### config.mk
export PLATFORM = asap7
export DESIGN_NAME = pipe_hazard_ctrl
export DESIGN_NICKNAME = d
export VERILOG_FILES = /design/src/rtl/pipe_hazard_ctrl.sv
export SDC_FILE = /design/constraint.sdc
export NUM_CORES = 1
export LEC_CHECK = 0
export BUFFER_PORTS_ARGS = -buffer_cell BUFx2_ASAP7_75t_R
export CORE_MARGIN = 0.5
export CORE_UTILIZATION = 55
export CORNER = TC
export CTS_BUF_LIST = BUFx8_ASAP7_75t_R
export DETAILED_ROUTE_END_ITERATION = 10
export PLACE_DENSITY = 0.82
export SETUP_SLACK_MARGIN = 30.0
export SYNTH_ARGS = -nofsm -noshare
export SYNTH_HDL_FRONTEND = slang
export SYNTH_SLANG_ARGS = --single-unit
### constraint.sdc
# times in ps, capacitances in fF
create_clock -name clk -period 435 [get_ports clk]
set_input_delay 21.75 -clock clk [delete_from_list [all_inputs] [get_ports clk]]
set_output_delay 21.75 -clock clk [all_outputs]
set_load 2 [all_outputs]
### src/rtl/pipe_hazard_ctrl.sv
// Stall/flush/halt sequencer for a 5-stage pipeline: hazard priority, drain/halt
// handshake, saturating performance counters and a sticky data-memory timeout flag.
module pipe_hazard_ctrl #(
  parameter int MEM_TIMEOUT = 255,
  parameter int DRAIN_DEPTH = 4,
  parameter int CNT_W       = 16
) (
  input  logic             clk,
  input  logic             rst_n,
  input  logic [4:0]       id_rs,
  input  logic [4:0]       id_rt,
  input  logic             id_uses_rt,
  input  logic             ex_memread,
  input  logic [4:0]       ex_rd,
  input  logic             branch_taken,
  input  logic             dmem_req,
  input  logic             dmem_ready,
  input  logic             halt_req,
  output logic             pc_we,
  output logic             ifid_we,
  output logic             ifid_flush,
  output logic             idex_we,
  output logic             idex_flush,
  output logic             exmem_we,
  output logic             memwb_we,
  output logic             halt_ack,
  output logic             timeout_err,
  output logic [CNT_W-1:0] stall_cycles,
  output logic [CNT_W-1:0] flush_count
);

  localparam logic [1:0] S_RUN    = 2'd0;
  localparam logic [1:0] S_DRAIN  = 2'd1;
  localparam logic [1:0] S_HALTED = 2'd2;

  localparam int WAIT_W  = $clog2(MEM_TIMEOUT + 1);
  localparam int DRAIN_W = $clog2(DRAIN_DEPTH + 1);

  localparam logic [WAIT_W-1:0]  WAIT_LAST  = WAIT_W'(MEM_TIMEOUT - 1);
  localparam logic [WAIT_W-1:0]  WAIT_MAX   = WAIT_W'(MEM_TIMEOUT);
  localparam logic [DRAIN_W-1:0] DRAIN_LAST = DRAIN_W'(DRAIN_DEPTH - 1);

  logic [1:0]         r_state;
  logic [1:0]         w_next_state;
  logic [WAIT_W-1:0]  r_wait_cnt;
  logic [DRAIN_W-1:0] r_drain_cnt;
  logic               r_halt_ack;
  logic               r_timeout_err;
  logic [CNT_W-1:0]   r_stall_cycles;
  logic [CNT_W-1:0]   r_flush_count;

  logic w_mem_stall;
  logic w_load_use;
  logic w_advance;
  logic w_count_stall;
  logic w_count_flush;
  logic w_pc_we, w_ifid_we, w_ifid_flush, w_idex_we, w_idex_flush, w_exmem_we, w_memwb_we;

  assign w_mem_stall = dmem_req & ~dmem_ready;
  assign w_load_use  = ex_memread & (ex_rd != 5'd0) &
                       ((ex_rd == id_rs) | (id_uses_rt & (ex_rd == id_rt)));

  // Per-cycle stage control: memory wait beats branch beats load-use.
  always_comb begin
    // NOTE: every comb output gets a default first so no path can infer a latch.
    w_pc_we       = 1'b0;
    w_ifid_we     = 1'b0;
    w_ifid_flush  = 1'b0;
    w_idex_we     = 1'b0;
    w_idex_flush  = 1'b0;
    w_exmem_we    = 1'b0;
    w_memwb_we    = 1'b0;
    w_advance     = 1'b0;
    w_count_stall = 1'b0;
    w_count_flush = 1'b0;

    if (r_state == S_HALTED) begin
      w_ifid_we    = 1'b1;
      w_ifid_flush = 1'b1;
      w_idex_we    = 1'b1;
      w_idex_flush = 1'b1;
      w_exmem_we   = 1'b1;
      w_memwb_we   = 1'b1;
    end else begin
      if (w_mem_stall) begin
        w_count_stall = 1'b1;
      end else if (branch_taken) begin
        // The ID instruction is squashed, so a coincident load-use is moot.
        w_pc_we       = 1'b1;
        w_ifid_we     = 1'b1;
        w_ifid_flush  = 1'b1;
        w_idex_we     = 1'b1;
        w_idex_flush  = 1'b1;
        w_exmem_we    = 1'b1;
        w_memwb_we    = 1'b1;
        w_advance     = 1'b1;
        w_count_flush = 1'b1;
      end else if (w_load_use) begin
        w_idex_we     = 1'b1;
        w_idex_flush  = 1'b1;
        w_exmem_we    = 1'b1;
        w_memwb_we    = 1'b1;
        w_count_stall = 1'b1;
      end else begin
        w_pc_we    = 1'b1;
        w_ifid_we  = 1'b1;
        w_idex_we  = 1'b1;
        w_exmem_we = 1'b1;
        w_memwb_we = 1'b1;
        w_advance  = 1'b1;
      end

      // While draining, fetch is stopped and only bubbles enter IF/ID.
      if (r_state == S_DRAIN) begin
        w_pc_we = 1'b0;
        if (w_ifid_we) w_ifid_flush = 1'b1;
      end
    end
  end

  always_comb begin
    w_next_state = S_RUN;
    case (r_state)
      S_RUN:    w_next_state = halt_req ? S_DRAIN : S_RUN;
      S_DRAIN: begin
        if (!halt_req)                                 w_next_state = S_RUN;
        else if (w_advance && r_drain_cnt == DRAIN_LAST) w_next_state = S_HALTED;
        else                                           w_next_state = S_DRAIN;
      end
      S_HALTED: w_next_state = halt_req ? S_HALTED : S_RUN;
      default:  w_next_state = S_RUN;
    endcase
  end

  always_ff @(posedge clk or negedge rst_n) begin
    if (!rst_n) begin
      r_state        <= S_RUN;
      r_drain_cnt    <= '0;
      r_halt_ack     <= 1'b0;
      r_wait_cnt     <= '0;
      r_timeout_err  <= 1'b0;
      r_stall_cycles <= '0;
      r_flush_count  <= '0;
    end else begin
      // NOTE: non-blocking assignments so every register samples pre-edge values.
      r_state    <= w_next_state;
      r_halt_ack <= (w_next_state == S_HALTED);

      if (r_state != S_DRAIN)  r_drain_cnt <= '0;
      else if (w_advance)      r_drain_cnt <= r_drain_cnt + 1'b1;

      if (w_mem_stall) begin
        if (r_wait_cnt != WAIT_MAX)  r_wait_cnt    <= r_wait_cnt + 1'b1;
        if (r_wait_cnt == WAIT_LAST) r_timeout_err <= 1'b1;
      end else begin
        r_wait_cnt <= '0;
      end

      if (w_count_stall && r_stall_cycles != {CNT_W{1'b1}})
        r_stall_cycles <= r_stall_cycles + 1'b1;
      if (w_count_flush && r_flush_count != {CNT_W{1'b1}})
        r_flush_count <= r_flush_count + 1'b1;
    end
  end

  // Enables are forced low for the whole time reset is held, not just at the edge.
  assign pc_we        = rst_n & w_pc_we;
  assign ifid_we      = rst_n & w_ifid_we;
  assign ifid_flush   = rst_n & w_ifid_flush;
  assign idex_we      = rst_n & w_idex_we;
  assign idex_flush   = rst_n & w_idex_flush;
  assign exmem_we     = rst_n & w_exmem_we;
  assign memwb_we     = rst_n & w_memwb_we;
  assign halt_ack     = r_halt_ack;
  assign timeout_err  = r_timeout_err;
  assign stall_cycles = r_stall_cycles;
  assign flush_count  = r_flush_count;

endmodule

### asap7_excerpts/config.mk
# From asap7/config.mk (excerpt)
# The design's config.mk overrides what is set with ?=.
export DONT_USE_CELLS          = *x1p*_ASAP7* *xp*_ASAP7*
export DONT_USE_CELLS          += SDF* ICG*
export PLACE_DENSITY ?= 0.60
export MIN_ROUTING_LAYER       ?= M2
export MIN_CLK_ROUTING_LAYER   ?= M4
export MAX_ROUTING_LAYER       ?= M7
### asap7_excerpts/tech.lef
# From asap7/lef/asap7_tech_1x_201209.lef (excerpt)
LAYER M1
  TYPE ROUTING ;
  DIRECTION VERTICAL ;
  PITCH 0.036 ;
  WIDTH 0.018 ;
END M1
LAYER M2
  TYPE ROUTING ;
  DIRECTION HORIZONTAL ;
  WIDTH 0.018 ;
  PITCH 0.045 0.036 ;
END M2
LAYER M3
  TYPE ROUTING ;
  DIRECTION VERTICAL ;
  PITCH 0.036 ;
  WIDTH 0.018 ;
END M3
LAYER M4
  TYPE ROUTING ;
  DIRECTION HORIZONTAL ;
  PITCH 0.048 ;
  WIDTH 0.024 ;
END M4
LAYER M5
  TYPE ROUTING ;
  DIRECTION VERTICAL ;
  PITCH 0.048 ;
  WIDTH 0.024 ;
END M5
LAYER M6
  TYPE ROUTING ;
  DIRECTION HORIZONTAL ;
  PITCH 0.064 ;
  WIDTH 0.032 ;
END M6
LAYER M7
  TYPE ROUTING ;
  DIRECTION VERTICAL ;
  PITCH 0.064 ;
  WIDTH 0.032 ;
  TYPE ROUTING ;
  DIRECTION VERTICAL ;
END M7
# From asap7/lef/asap7sc7p5t_28_R_1x_220121a.lef (excerpt)
SITE asap7sc7p5t
  CLASS CORE ;
  SIZE 0.054 BY 0.270 ;
END asap7sc7p5t
### asap7_excerpts/setRC.tcl
# From asap7/setRC.tcl (excerpt)
# kohm/um and fF/um, for estimates until the routed wires are extracted.
set_layer_rc -layer M2 -resistance 4.62311E-02 -capacitance 1.84542E-01
set_layer_rc -layer M3 -resistance 3.63251E-02 -capacitance 1.53955E-01
set_layer_rc -layer M4 -resistance 2.03083E-02 -capacitance 1.89434E-01
set_layer_rc -layer M5 -resistance 1.93005E-02 -capacitance 1.71593E-01
set_layer_rc -layer M6 -resistance 1.18619E-02 -capacitance 1.76146E-01
set_layer_rc -layer M7 -resistance 1.25311E-02 -capacitance 1.47030E-01
set_wire_rc -signal -resistance 3.23151E-02 -capacitance 1.73323E-01
set_wire_rc -clock -resistance 5.13971E-02 -capacitance 1.44549E-01
### asap7_excerpts/cells.lib
/* Parts of the Liberty data used for synthesis and timing (excerpt, values as in the source). It
   holds, for a selection of cell families, the type with the most total area after synthesis of the
   first run. Some cells of the worst setup path after layout of the first run are included. Some of
   that path's arcs have their delay table, in full. All files have the units and conditions of the
   first. Other cells, attributes and tables are omitted. */
/* asap7/lib/NLDM/asap7sc7p5t_INVBUF_RVT_TT_nldm_220122.lib.gz */
library (asap7sc7p5t_INVBUF_RVT_TT_nldm_211120) {
  delay_model : table_lookup;
  capacitive_load_unit (1,ff);
  leakage_power_unit : "1pW";
  time_unit : "1ps";
  voltage_unit : "1V";
  nom_temperature : 25;
  nom_voltage : 0.7;
  operating_conditions (PVT_0P7V_25C) {
    process : 1;
    temperature : 25;
    voltage : 0.7;
  }
  cell (INVx1_ASAP7_75t_R) {
    area : 0.04374;
    leakage_power () {
      value : 51.1588;
    }
    pin (Y) {
      direction : output;
      function : "!A";
    }
    pin (A) {
      direction : input;
      capacitance : 0.619928;
    }
  }
}
/* asap7/lib/NLDM/asap7sc7p5t_SEQ_RVT_TT_nldm_220123.lib */
library (asap7sc7p5t_SEQ_RVT_TT_nldm_220123) {
  lu_table_template (delay_template_7x7) {
    variable_1 : input_net_transition;
    variable_2 : total_output_net_capacitance;
  }
  cell (DFFASRHQNx1_ASAP7_75t_R) {
    area : 0.37908;
    leakage_power () {
      value : 288.555;
    }
    pin (QN) {
      direction : output;
      function : "IQN";
      timing () {
        related_pin : "CLK";
        timing_sense : non_unate;
        timing_type : rising_edge;
        cell_fall (delay_template_7x7) {
          index_1 ("5, 10, 20, 40, 80, 160, 320");
          index_2 ("0.72, 1.44, 2.88, 5.76, 11.52, 23.04, 46.08");
          values ( \
            "52.3163, 58.133, 67.2161, 80.6453, 102.26, 141.037, 216.121", \
            "54.0278, 59.8579, 68.9454, 82.3745, 103.994, 142.767, 217.848", \
            "57.3852, 63.2169, 72.3062, 85.7377, 107.359, 146.133, 221.215", \
            "63.0432, 68.8819, 77.9739, 91.4094, 113.046, 151.79, 226.828", \
            "71.2421, 77.1001, 86.1947, 99.6339, 121.274, 160.028, 235.072", \
            "82.509, 88.3227, 97.4044, 110.844, 132.466, 171.227, 246.26", \
            "97.6352, 103.419, 112.47, 125.896, 147.549, 186.348, 261.403" \
          );
        }
      }
    }
    pin (CLK) {
      direction : input;
      capacitance : 0.462899;
    }
    pin (D) {
      direction : input;
      capacitance : 0.561679;
    }
    pin (RESETN) {
      direction : input;
      capacitance : 0.73979;
    }
    pin (SETN) {
      direction : input;
      capacitance : 1.07945;
    }
    ff (IQN,IQNN) {
      clear : "!SETN";
      clocked_on : "CLK";
      next_state : "!D";
      preset : "!RESETN";
    }
  }
}
/* asap7/lib/NLDM/asap7sc7p5t_SIMPLE_RVT_TT_nldm_211120.lib.gz */
library (asap7sc7p5t_SIMPLE_RVT_TT_nldm_211120) {
  lu_table_template (delay_template_7x7_x1) {
    variable_1 : input_net_transition;
    variable_2 : total_output_net_capacitance;
  }
  cell (NAND3x2_ASAP7_75t_R) {
    area : 0.2916;
    pin (Y) {
      direction : output;
      function : "(!A) + (!B) + (!C)";
      timing () {
        related_pin : "B";
        timing_sense : negative_unate;
        timing_type : combinational;
        cell_rise (delay_template_7x7_x1) {
          index_1 ("5, 10, 20, 40, 80, 160, 320");
          index_2 ("1.44, 2.88, 5.76, 11.52, 23.04, 46.08, 92.16");
          values ( \
            "12.5566, 15.6118, 21.5359, 33.1688, 56.2466, 102.274, 194.247", \
            "14.2226, 17.2823, 23.2594, 34.9479, 57.9799, 104.003, 195.996", \
            "17.7702, 20.8976, 26.8154, 38.4774, 61.6238, 107.719, 199.506", \
            "23.8288, 27.7696, 34.2778, 45.954, 69.0456, 115.086, 206.636", \
            "32.7911, 37.8482, 46.7584, 60.8962, 84.2731, 129.578, 221.84", \
            "45.7105, 52.463, 64.6676, 83.5787, 113.244, 160.205, 251.754", \
            "65.3356, 74.6282, 90.7735, 115.779, 157.229, 218.026, 312.83" \
          );
        }
      }
    }
    pin (A) {
      direction : input;
      capacitance : 2.64384;
    }
    pin (B) {
      direction : input;
      capacitance : 2.58437;
    }
    pin (C) {
      direction : input;
      capacitance : 2.38467;
    }
  }
  cell (OR3x1_ASAP7_75t_R) {
    area : 0.08748;
    pin (Y) {
      direction : output;
      function : "(A) + (B) + (C)";
      timing () {
        related_pin : "C";
        timing_sense : positive_unate;
        timing_type : combinational;
        cell_fall (delay_template_7x7_x1) {
          index_1 ("5, 10, 20, 40, 80, 160, 320");
          index_2 ("0.72, 1.44, 2.88, 5.76, 11.52, 23.04, 46.08");
          values ( \
            "27.9606, 31.5357, 37.4773, 47.77, 66.8839, 104.335, 178.991", \
            "29.074, 32.6708, 38.621, 48.8835, 68.0187, 105.477, 180.134", \
            "31.1625, 34.7543, 40.6799, 50.9759, 70.111, 107.56, 182.219", \
            "34.8504, 38.4776, 44.4442, 54.7112, 73.8859, 111.315, 185.969", \
            "40.131, 43.9123, 50.0861, 60.5315, 79.814, 117.305, 191.944", \
            "47.9471, 51.9898, 58.5046, 69.3361, 88.8213, 126.511, 201.259", \
            "60.1479, 64.6324, 71.6151, 82.9485, 102.859, 140.383, 215.225" \
          );
        }
      }
    }
    pin (A) {
      direction : input;
      capacitance : 0.591509;
    }
    pin (B) {
      direction : input;
      capacitance : 0.553062;
    }
    pin (C) {
      direction : input;
      capacitance : 0.553348;
    }
  }
  cell (XNOR2x2_ASAP7_75t_R) {
    area : 0.16038;
    leakage_power () {
      value : 236.537;
    }
    pin (Y) {
      direction : output;
      function : "(A * B) + (!A * !B)";
    }
    pin (A) {
      direction : input;
      capacitance : 0.972655;
    }
    pin (B) {
      direction : input;
      capacitance : 0.940348;
    }
  }
}
* Yosys cells after proc, flatten, opt, wreduce, memory -nomap -nowiden
Cells that the tools add are included.
** Storage, ports and cells
- Bits in registers :: 47
- Logic and storage cells :: 73
** Operators by class
- $add $sub $neg :: 4
- Equality and inequality tests :: 12
- Bitwise operators :: 11
- Reductions and logical operators :: 7
- Mux-type cells :: 32
** Operators with widths (number)
- 16-bit by 1-bit adder with 16-bit output (second input constant) :: 2
- 16-bit inequality test (second input constant) :: 2
- 1-bit two-way mux :: 24
- 8-bit two-way mux :: 2
- 5-bit == test :: 2
- 1-bit AND :: 9
- 8-bit by 1-bit adder with 8-bit output (second input constant) :: 1
- 8-bit == test (second input constant) :: 1
- 8-bit inequality test (second input constant) :: 1
- 2-bit two-way mux :: 3
- 3-bit two-way mux :: 2
- 2-bit case mux with 3 select lines :: 1
- 5-bit nonzero test :: 1
- 2-bit == test (second input constant) :: 2
- 2-bit by 1-bit inequality test with 1-bit output (second input constant) :: 2
- 3-bit by 1-bit adder with 3-bit output (second input constant) :: 1
- 3-bit by 2-bit == test with 1-bit output (second input constant) :: 1
- 1-bit logical AND :: 3
- 2-bit by 1-bit == test with 1-bit output (second input constant) :: 1
- 2-bit logical NOT :: 1
- 2-bit AND reduction :: 1
- 2-bit nonzero test :: 1
- 1-bit NOT :: 1
- 1-bit bitwise OR :: 1

* Longest topological paths before layout
Gate-level depths: netlist of the first run.
- Word-level depth :: 13
- Mapped depth :: 9

* Worst setup path after synthesis of the first run
OpenSTA, ideal clock, no wires.
- Kind :: reg2reg
- Start :: reg r_stall_cycles[1] (netlist: stall_cycles[1])
- End :: reg r_stall_cycles[10] (netlist: stall_cycles[10])
- Clock period less this slack :: 409.2 ps
- Cell stages (with the launch flop) :: 9
- Arrival :: 382.4 ps
- Slack :: 25.8 ps
- Data required time :: 408.2 ps
- Path buffers :: 1
- Cells stage by stage :: DFFASRHQNx1 > OR5x1 > OR5x1 > OR3x1 > OR4x1 > NAND3x2 > BUFx6f > OR3x1 > XNOR2x1
** Between the ends
- Cells in the longest elaborated chain, start to end :: 2
- Elaborated cells between the ends (all ways) :: 3
- Those cells by class :: add/sub: 1; eq/ne: 1; reduce/logical: 1
** Ends and longest elaborated chain
- start: declaration :: line 49 : logic [CNT_W-1:0] r_stall_cycles;
- start signal: assignment :: line 160 : r_stall_cycles <= r_stall_cycles + 1'b1;
- parallel branches: the longest is 2 deep, another holds 16-bit by 1-bit adder with 16-bit output
Several ways; the timed one is not identified.
A chain may end at the register's enable or synchronous reset.

* Final worst setup path of the first run
- Start :: reg r_stall_cycles[2] (netlist: stall_cycles[2])
- End :: reg r_stall_cycles[4] (netlist: stall_cycles[4])
The elaborated chain is that of the path after synthesis.

* Use of the excerpt's cells after synthesis of the first run
** Instances and area
- DFFASRHQNx1 :: number 46, total area 17.438 um^2
- XNOR2x2 :: number 27, total area 4.330 um^2
- INVx1 :: number 43, total area 1.881 um^2
- OR3x1 :: number 18, total area 1.575 um^2
- NAND3x2 :: number 1, total area 0.292 um^2
- other types (24) :: number 111, total area 11.474 um^2
- all cells :: number 246, total area 36.989 um^2

* Worst setup path after layout of the first run, arc by arc
Extracted parasitics: loads include the wires, and delays are computed at the effective capacitance, not at the whole load.
** Start of the path
- Kind :: reg2reg
- Clock arrival at the launching flip-flop :: 47.6 ps
** Arcs
- DFFASRHQNx1 :: timing arc CLK to QN, transitions rise to fall, wire delay to the input 0.0 ps, input slew 16.5 ps, output load 2.60 fF, arc delay 69.2 ps
- OR5x1 :: timing arc C to Y, transitions fall to fall, wire delay to the input 0.2 ps, input slew 36.6 ps, output load 3.84 fF, arc delay 65.0 ps
- OR5x1 :: timing arc C to Y, transitions fall to fall, wire delay to the input 0.3 ps, input slew 39.3 ps, output load 1.31 fF, arc delay 53.6 ps
- OR3x1 :: timing arc C to Y, transitions fall to fall, wire delay to the input 0.1 ps, input slew 20.9 ps, output load 2.91 fF, arc delay 40.9 ps
- OR4x1 :: timing arc C to Y, transitions fall to fall, wire delay to the input 0.3 ps, input slew 27.3 ps, output load 2.52 fF, arc delay 49.4 ps
- NAND3x2 :: timing arc B to Y, transitions fall to rise, wire delay to the input 0.2 ps, input slew 27.6 ps, output load 10.08 fF, arc delay 38.1 ps
- OR5x1 :: timing arc E to Y, transitions rise to rise, wire delay to the input 0.9 ps, input slew 66.6 ps, output load 1.13 fF, arc delay 38.4 ps
- XNOR2x2 :: timing arc B to Y, transitions rise to rise, wire delay to the input 0.1 ps, input slew 15.8 ps, output load 0.69 fF, arc delay 23.8 ps
** At the end point
- Arrival :: 428.0 ps
- Data required time :: 467.3 ps
- Slack :: 39.3 ps

==> run_results.csv, run 1 <==
group,metric,value,unit
run_status,outcome,"complete, no violations",
clock_network,numClockSinks,46,
sta,setup_viol,0,
detailed_routing,dr_wl_m4,61,um
place,place_congestion,0.5413,
die,die_height,9.200,um
finish,fin_area,47.08,um2
finish,seq_area,17.44,um2
place,place_ws,38.86,ps
yosys,ys_seq_area_share,47.14,%
place,dp_cells,414,
detailed_routing,drt-total-wl,592,um
clock_network,cts_buffer_depth,2,
detailed_routing,drt-vias-per-instance,5.805,
yosys,syn_avg_cell_area,0.1504,um2
grt,grt_pass1_wl,993,um
sta,fmax,2527,MHz
worst_setup_path,criticalPathCategory,"reg2reg",
detailed_routing,dr_wl_m3,298,um
finish,final_common_cell,"BUFx2",
worst_setup_path,crit_path_top_delay_cell,"DFFASRHQNx1",
sta,finalHoldViolations,0,
detailed_routing,dr_total_vias,2496,
yosys,synth-seq-cells,46,
worst_hold_path,hold_class,"in2async",
clock_network,cts_tree,"built",
power_and_ir_drop,power.leakage,33.18,nW
place,hpwlAfterDp,461.4,um
grt,track_usage,8.823,%
sta,fin_worst_skew,2.598,ps
die,rows,30,
detailed_routing,m2Wirelength,214,um
worst_setup_path,worstSetupStartpointType,"flop",
finish,drive_above_1_share,39.73,%
detailed_routing,drc,0,
worst_setup_path,cp.required,467,ps
clock_network,h-tree-depth,2,
sta,layout_min_cycle_time,395.7,ps
finish,fin_util,71.28,%
yosys,ys.flop_type,"DFFASRHQNx1",
power_and_ir_drop,power_density,8033,nW/um2
yosys,synthAdderAreaFrac,0,%
finish,layout.nets,392,
worst_setup_path,critPathBufInv,0,
yosys,netlist_area,36.99,um2
yosys,synth_xor_area_share,14.98,%
die,initial_core_util,56.00,%
yosys,synthCells,246,
detailed_routing,first_pass_iters,4,
finish,final_cell_mix,"BUFx2 (67), DFFASRHQNx1 (46), TIEHIx1 (46), INVx1 (44), XNOR2x2 (27)",
clock_network,clockRootBuffer,"BUFx8",
detailed_routing,drt-wirelength-per-cell,1.377,um
grt,grt_max_degree,33,
clock_network,insertion_delay,48,ps
finish,antennaDiodeCount,0,
worst_setup_path,path_delay_family,"simple AND/OR/NAND/NOR gates",
power_and_ir_drop,power,0.3782,mW
clock_network,clk_pin_slew_worst_paths,17,ps
detailed_routing,drtIter0Drc,81,
yosys,ys_warn_count,1,
worst_setup_path,cpMostUsedCell,"OR5x1",
sta,slew_violations,0,
die,core-area,66.05,um2
sta,fin_crit_sh,90.96,%
worst_setup_path,cp_max_fo,14,
sta,tightest_slew,95.41,ps
power_and_ir_drop,ir_drop,2.782,mV
sta,rsz0062_at_grt,"yes",
clock_network,cts_buffers,5,
sta,setup_tns,0,ps
finish,area_delta_synth_final,27.28,%
worst_setup_path,max_stage_delay,69,ps
grt,overflow,0,
die,die_x,9.200,um
worst_setup_path,end_kind,"flop",
die,dieArea,84.64,um2
worst_setup_path,crit_arrival,428,ps
finish,multi_input_area,17.26,um2
sta,setup_ws,39.34,ps
yosys,synthDistinctLibCells,29,
finish,fin_cells,430,
yosys,yosys.area_share.simple,22.47,%
place,placed_area,45.29,um2
worst_setup_path,worstPathCellList,"OR5x1 > OR5x1 > OR3x1 > OR4x1 > NAND3x2 > OR5x1 > XNOR2x2",
yosys,ys_async_sr_fraction,100.0,%
detailed_routing,top_layer,"M5",
place,port-buffer-count,63,
grt,grt_pass1_vias,2406,
yosys,synth_compound_area_share,9.223,%
sta,slew_headroom,70.18,%
job,drv_cap,0,
sta,whs,2.038,ps
detailed_routing,detail-route-antenna-nets,0,
die,num_io_pins,64,
yosys,synth_comb_area_leader,"simple AND/OR/NAND/NOR gates",
finish,fillCellCount,353,
-- timing repair --
item                                    CTS  global route
setup buffers                             0             4
hold buffers                              4             0
endpoints found under the setup margin    0             1
endpoints found under the hold margin    16             0
gates resized for setup                   0             0
-- cell usage after synthesis (2+ instances only) --
cell type | count | share of area, %
XNOR2x2 | 27 | 12
OR3x2 | 2 | 0.55
AND4x1 | 2 | 0.55
OAI21x1 | 7 | 2.2
OA21x2 | 6 | 1.7
NAND2x1 | 7 | 1.7
AO21x1 | 9 | 2.1
OR3x1 | 18 | 4.3
OA211x2 | 4 | 1.3
DFFASRHQNx1 | 46 | 47
OR5x1 | 3 | 0.95
BUFx2 | 3 | 0.59
OR2x2 | 8 | 1.9
XNOR2x1 | 6 | 2.8
NOR3x1 | 2 | 0.87
AOI21x1 | 2 | 0.63
OR4x1 | 12 | 3.3
AND2x2 | 15 | 3.5
INVx1 | 43 | 5.1
AND3x1 | 4 | 0.95
NOR2x1 | 12 | 2.8
-- layer usage --
| metal | up-vias | track usage [%] |
|---|---|---|
| M4 | 27 | 3.958 |
| M6 | 0 | 0 |
| M3 | 149 | 17.05 |
| M2 | 1333 | 19.91 |
| M1 | 987 | - |
| M7 | - | 0 |
| M5 | 0 | 2.633 |
-- kinds of logic after synthesis --
logic type | Yosys count
AO/OA/AOI/OAI | 31
XOR/XNOR | 34
buffers and inverters | 47
AND/OR/NAND/NOR | 87
flip-flops | 46
other | 1
-- state kept, by name, indices dropped and copies added, names as in the netlist --
register / count
r_wait_cnt: 8
r_state: 1
stall_cycles: 16
r_drain_cnt: 3
halt_ack: 1
timeout_err: 1
flush_count: 16
-- layout make-up --
class	count	share of cell area, %
Clock buffer	6	2.230
Clock inverter	2	0.2168
Inverter	43	3.995
Multi-Input combinational cell	152	36.67
Sequential cell	46	37.04
Tap cell	60	3.716
Tie cell	46	4.274
Timing Repair Buffer	75	11.86
-- path summary, 6_finish.rpt --
kind	slack, ps	cells after the start	to	from
max in group asynchronous	354	4	flush_count[4]	rst_n
min reg2reg	59	1	r_wait_cnt[7]	r_wait_cnt[7]
min in group clk	8	3	r_wait_cnt[7]	dmem_req
max reg2reg	39	7	stall_cycles[4]	stall_cycles[2]
min	2	3	flush_count[12]	rst_n
max	39	7	stall_cycles[4]	stall_cycles[2]
-- worst min-delay path, stage by stage --
cell,delay (ps)
BUFx2,13
BUFx2,16
BUFx2,28
-- power by group --
group          switching (mW)  internal, mW
clock network          0.0395        0.0479
registers              0.0226         0.132
logic                  0.0652        0.0714
total                   0.127         0.251
Note: power is estimated with default switching activity, not from simulation.
==> run 2: changes to the inputs <==
- PLACE_DENSITY: 0.82 -> 0.86
==> run 2 against run 1 <==
Sequential power hardly changed; setup slack worse by 5.9 ps; combinational power hardly changed; utilization is 0.18 points lower; first-iteration DRC count is 54% lower; die area stayed put; non-clock buffer count is 4 lower; clock skew is 0.35 ps higher; routed wire length is 5.4% higher; maximum frequency is 1.5% lower; cell area is 0.25% lower; clock power is 3.0% higher; critical path type unchanged.
==> run_results.csv, run 2 (synthesized netlist as in run 1, its figures left out) <==
group,metric,value,unit
run_status,outcome,"complete, no violations",
detailed_routing,drtIter0Drc,37,
die,core-area,66.05,um2
die,die_height,9.200,um
grt,overflow,0,
sta,fmax,2490,MHz
detailed_routing,first_pass_iters,4,
clock_network,cts_buffers,5,
finish,area_delta_synth_final,26.96,%
clock_network,cts_tree,"built",
worst_setup_path,reg2reg_depth,7,
power_and_ir_drop,power_density,8115,nW/um2
worst_setup_path,worstSetupStartpointType,"flop",
die,dieArea,84.64,um2
power_and_ir_drop,ir_drop,2.287,mV
finish,fin_util,71.10,%
grt,track_usage,9.274,%
worst_hold_path,hold_class,"in2async",
clock_network,clockRootBuffer,"BUFx8",
grt,grt_max_degree,30,
finish,multi_input_area,17.42,um2
clock_network,cts_buffer_depth,2,
finish,layout.nets,389,
place,hpwlAfterDp,478,um
worst_setup_path,end_kind,"flop",
finish,fillCellCount,327,
sta,slew_violations,0,
sta,setup_tns,0,ps
finish,drive_above_1_share,39.24,%
grt,m2_usage,20.17,%
sta,tightest_slew,124.7,ps
sta,whs,5.562,ps
detailed_routing,drt-wirelength-per-cell,1.461,um
grt,use_m3,18.73,%
clock_network,numClockSinks,46,
sta,rsz0062_at_grt,"no",
sta,fin_worst_skew,2.947,ps
detailed_routing,drt-total-wl,624,um
finish,final_common_cell,"BUFx2",
grt,grt_util_m4,3.577,%
finish,final_cell_mix,"BUFx2 (65), DFFASRHQNx1 (46), TIEHIx1 (46), INVx1 (43), XNOR2x2 (27)",
detailed_routing,drt-vias-per-instance,5.974,
grt,grt_pass1_vias,2499,
sta,layout_min_cycle_time,401.6,ps
sta,fin_crit_sh,92.31,%
clock_network,insertion_delay,49,ps
die,initial_core_util,56.00,%
sta,finalHoldViolations,0,
sta,setup_viol,0,
grt,grt_busiest_layer,"M2",
worst_setup_path,cp_max_fo,6,
power_and_ir_drop,power.leakage,32.95,nW
sta,slew_headroom,61.03,%
job,drv_cap,0,
clock_network,cts_resized,0,
grt,grt_pass1_wl,1044,um
finish,antennaDiodeCount,0,
power_and_ir_drop,power,0.3811,mW
die,rows,30,
clock_network,h-tree-depth,2,
place,port-buffer-count,63,
die,num_io_pins,64,
clock_network,clk_pin_slew_worst_paths,18,ps
worst_setup_path,criticalPathCategory,"reg2reg",
die,die_x,9.200,um
detailed_routing,drc,0,
detailed_routing,dr_total_vias,2551,
finish,seq_area,17.44,um2
worst_setup_path,cp.required,469,ps
worst_setup_path,crit_arrival,435,ps
place,place_congestion,0.5414,
detailed_routing,detail-route-antenna-nets,0,
==> run 2: changes by cell type in the layout (fill, tap and decap cells not counted) <==
| cell | delta |
|---|---|
| NAND3x1 | +1 |
| BUFx3 | -2 |
| INVx1 | -1 |
| INVx2 | -1 |
| BUFx2 | -2 |
| INVx3 | +2 |
==> run 2: worst paths after layout <==
path / start / endpoint / slack, ps
min: rst_n / stall_cycles[3] / 6
max reg2reg: stall_cycles[3] / stall_cycles[0] / 33
min in group clk: dmem_req / r_wait_cnt[7] / 7
max: stall_cycles[3] / stall_cycles[0] / 33
max in group asynchronous: rst_n / flush_count[1] / 335
min reg2reg: r_wait_cnt[7] / r_wait_cnt[7] / 59
==> run 2: timing repair <==
item	4_1_cts	5_1_grt
pin swaps	1	4
hold buffers	2	0
cloned	0	1
setup buffers	1	2
endpoints found under the setup margin	8	13
endpoints found under the hold margin	25	0
==> run 2: stage by stage <==
stage / instances / worst slack [ps] / cell area, um2
4_1_cts: 424 / 24.26 / 46.63
2_1_floorplan: 291 / 27.64 / 38.96
3_5_place_dp: 413 / 23.10 / 45.20
3_3_place_gp: 413 / 30.32 / 45.20
6_report: 427 / 33.45 / 46.96
5_1_grt: 427 / 28.32 / 46.96
==> run 2: final cells by class <==
class,instances,share of cell area [%]
flip-flops and latches,46,37.13
multi-input cells,153,37.10
repair buffers,71,11.21
tie cells,46,4.284
inverters,43,4.005
well taps,60,3.726
clock buffers,6,2.235
clock inverters,2,0.3105
==> run 2: worst max-delay path: stages, from the launching register on <==
cell and delay (ps):
DFFASRHQNx1 65, OR5x1 66, OR5x1 51, OR3x1 41, OR4x1 56, NAND3x1 48, BUFx3 34, XNOR2x2 23
==> run 2: report_power, final <==
group | total (mW) | internal (mW) | switching [mW]
Clock | 0.0900 | 0.0487 | 0.0412
Sequential | 0.155 | 0.132 | 0.0230
Combinational | 0.137 | 0.0709 | 0.0656
==> run 2: layer usage <==
| metal | up-vias | wire (um) |
|---|---|---|
| M1 | 983 | - |
| M2 | 1378 | 219 |
| M3 | 163 | 318 |
| M4 | 27 | 67 |
| M5 | 0 | 19 |
| M6 | 0 | 0 |
| M7 | - | 0 |
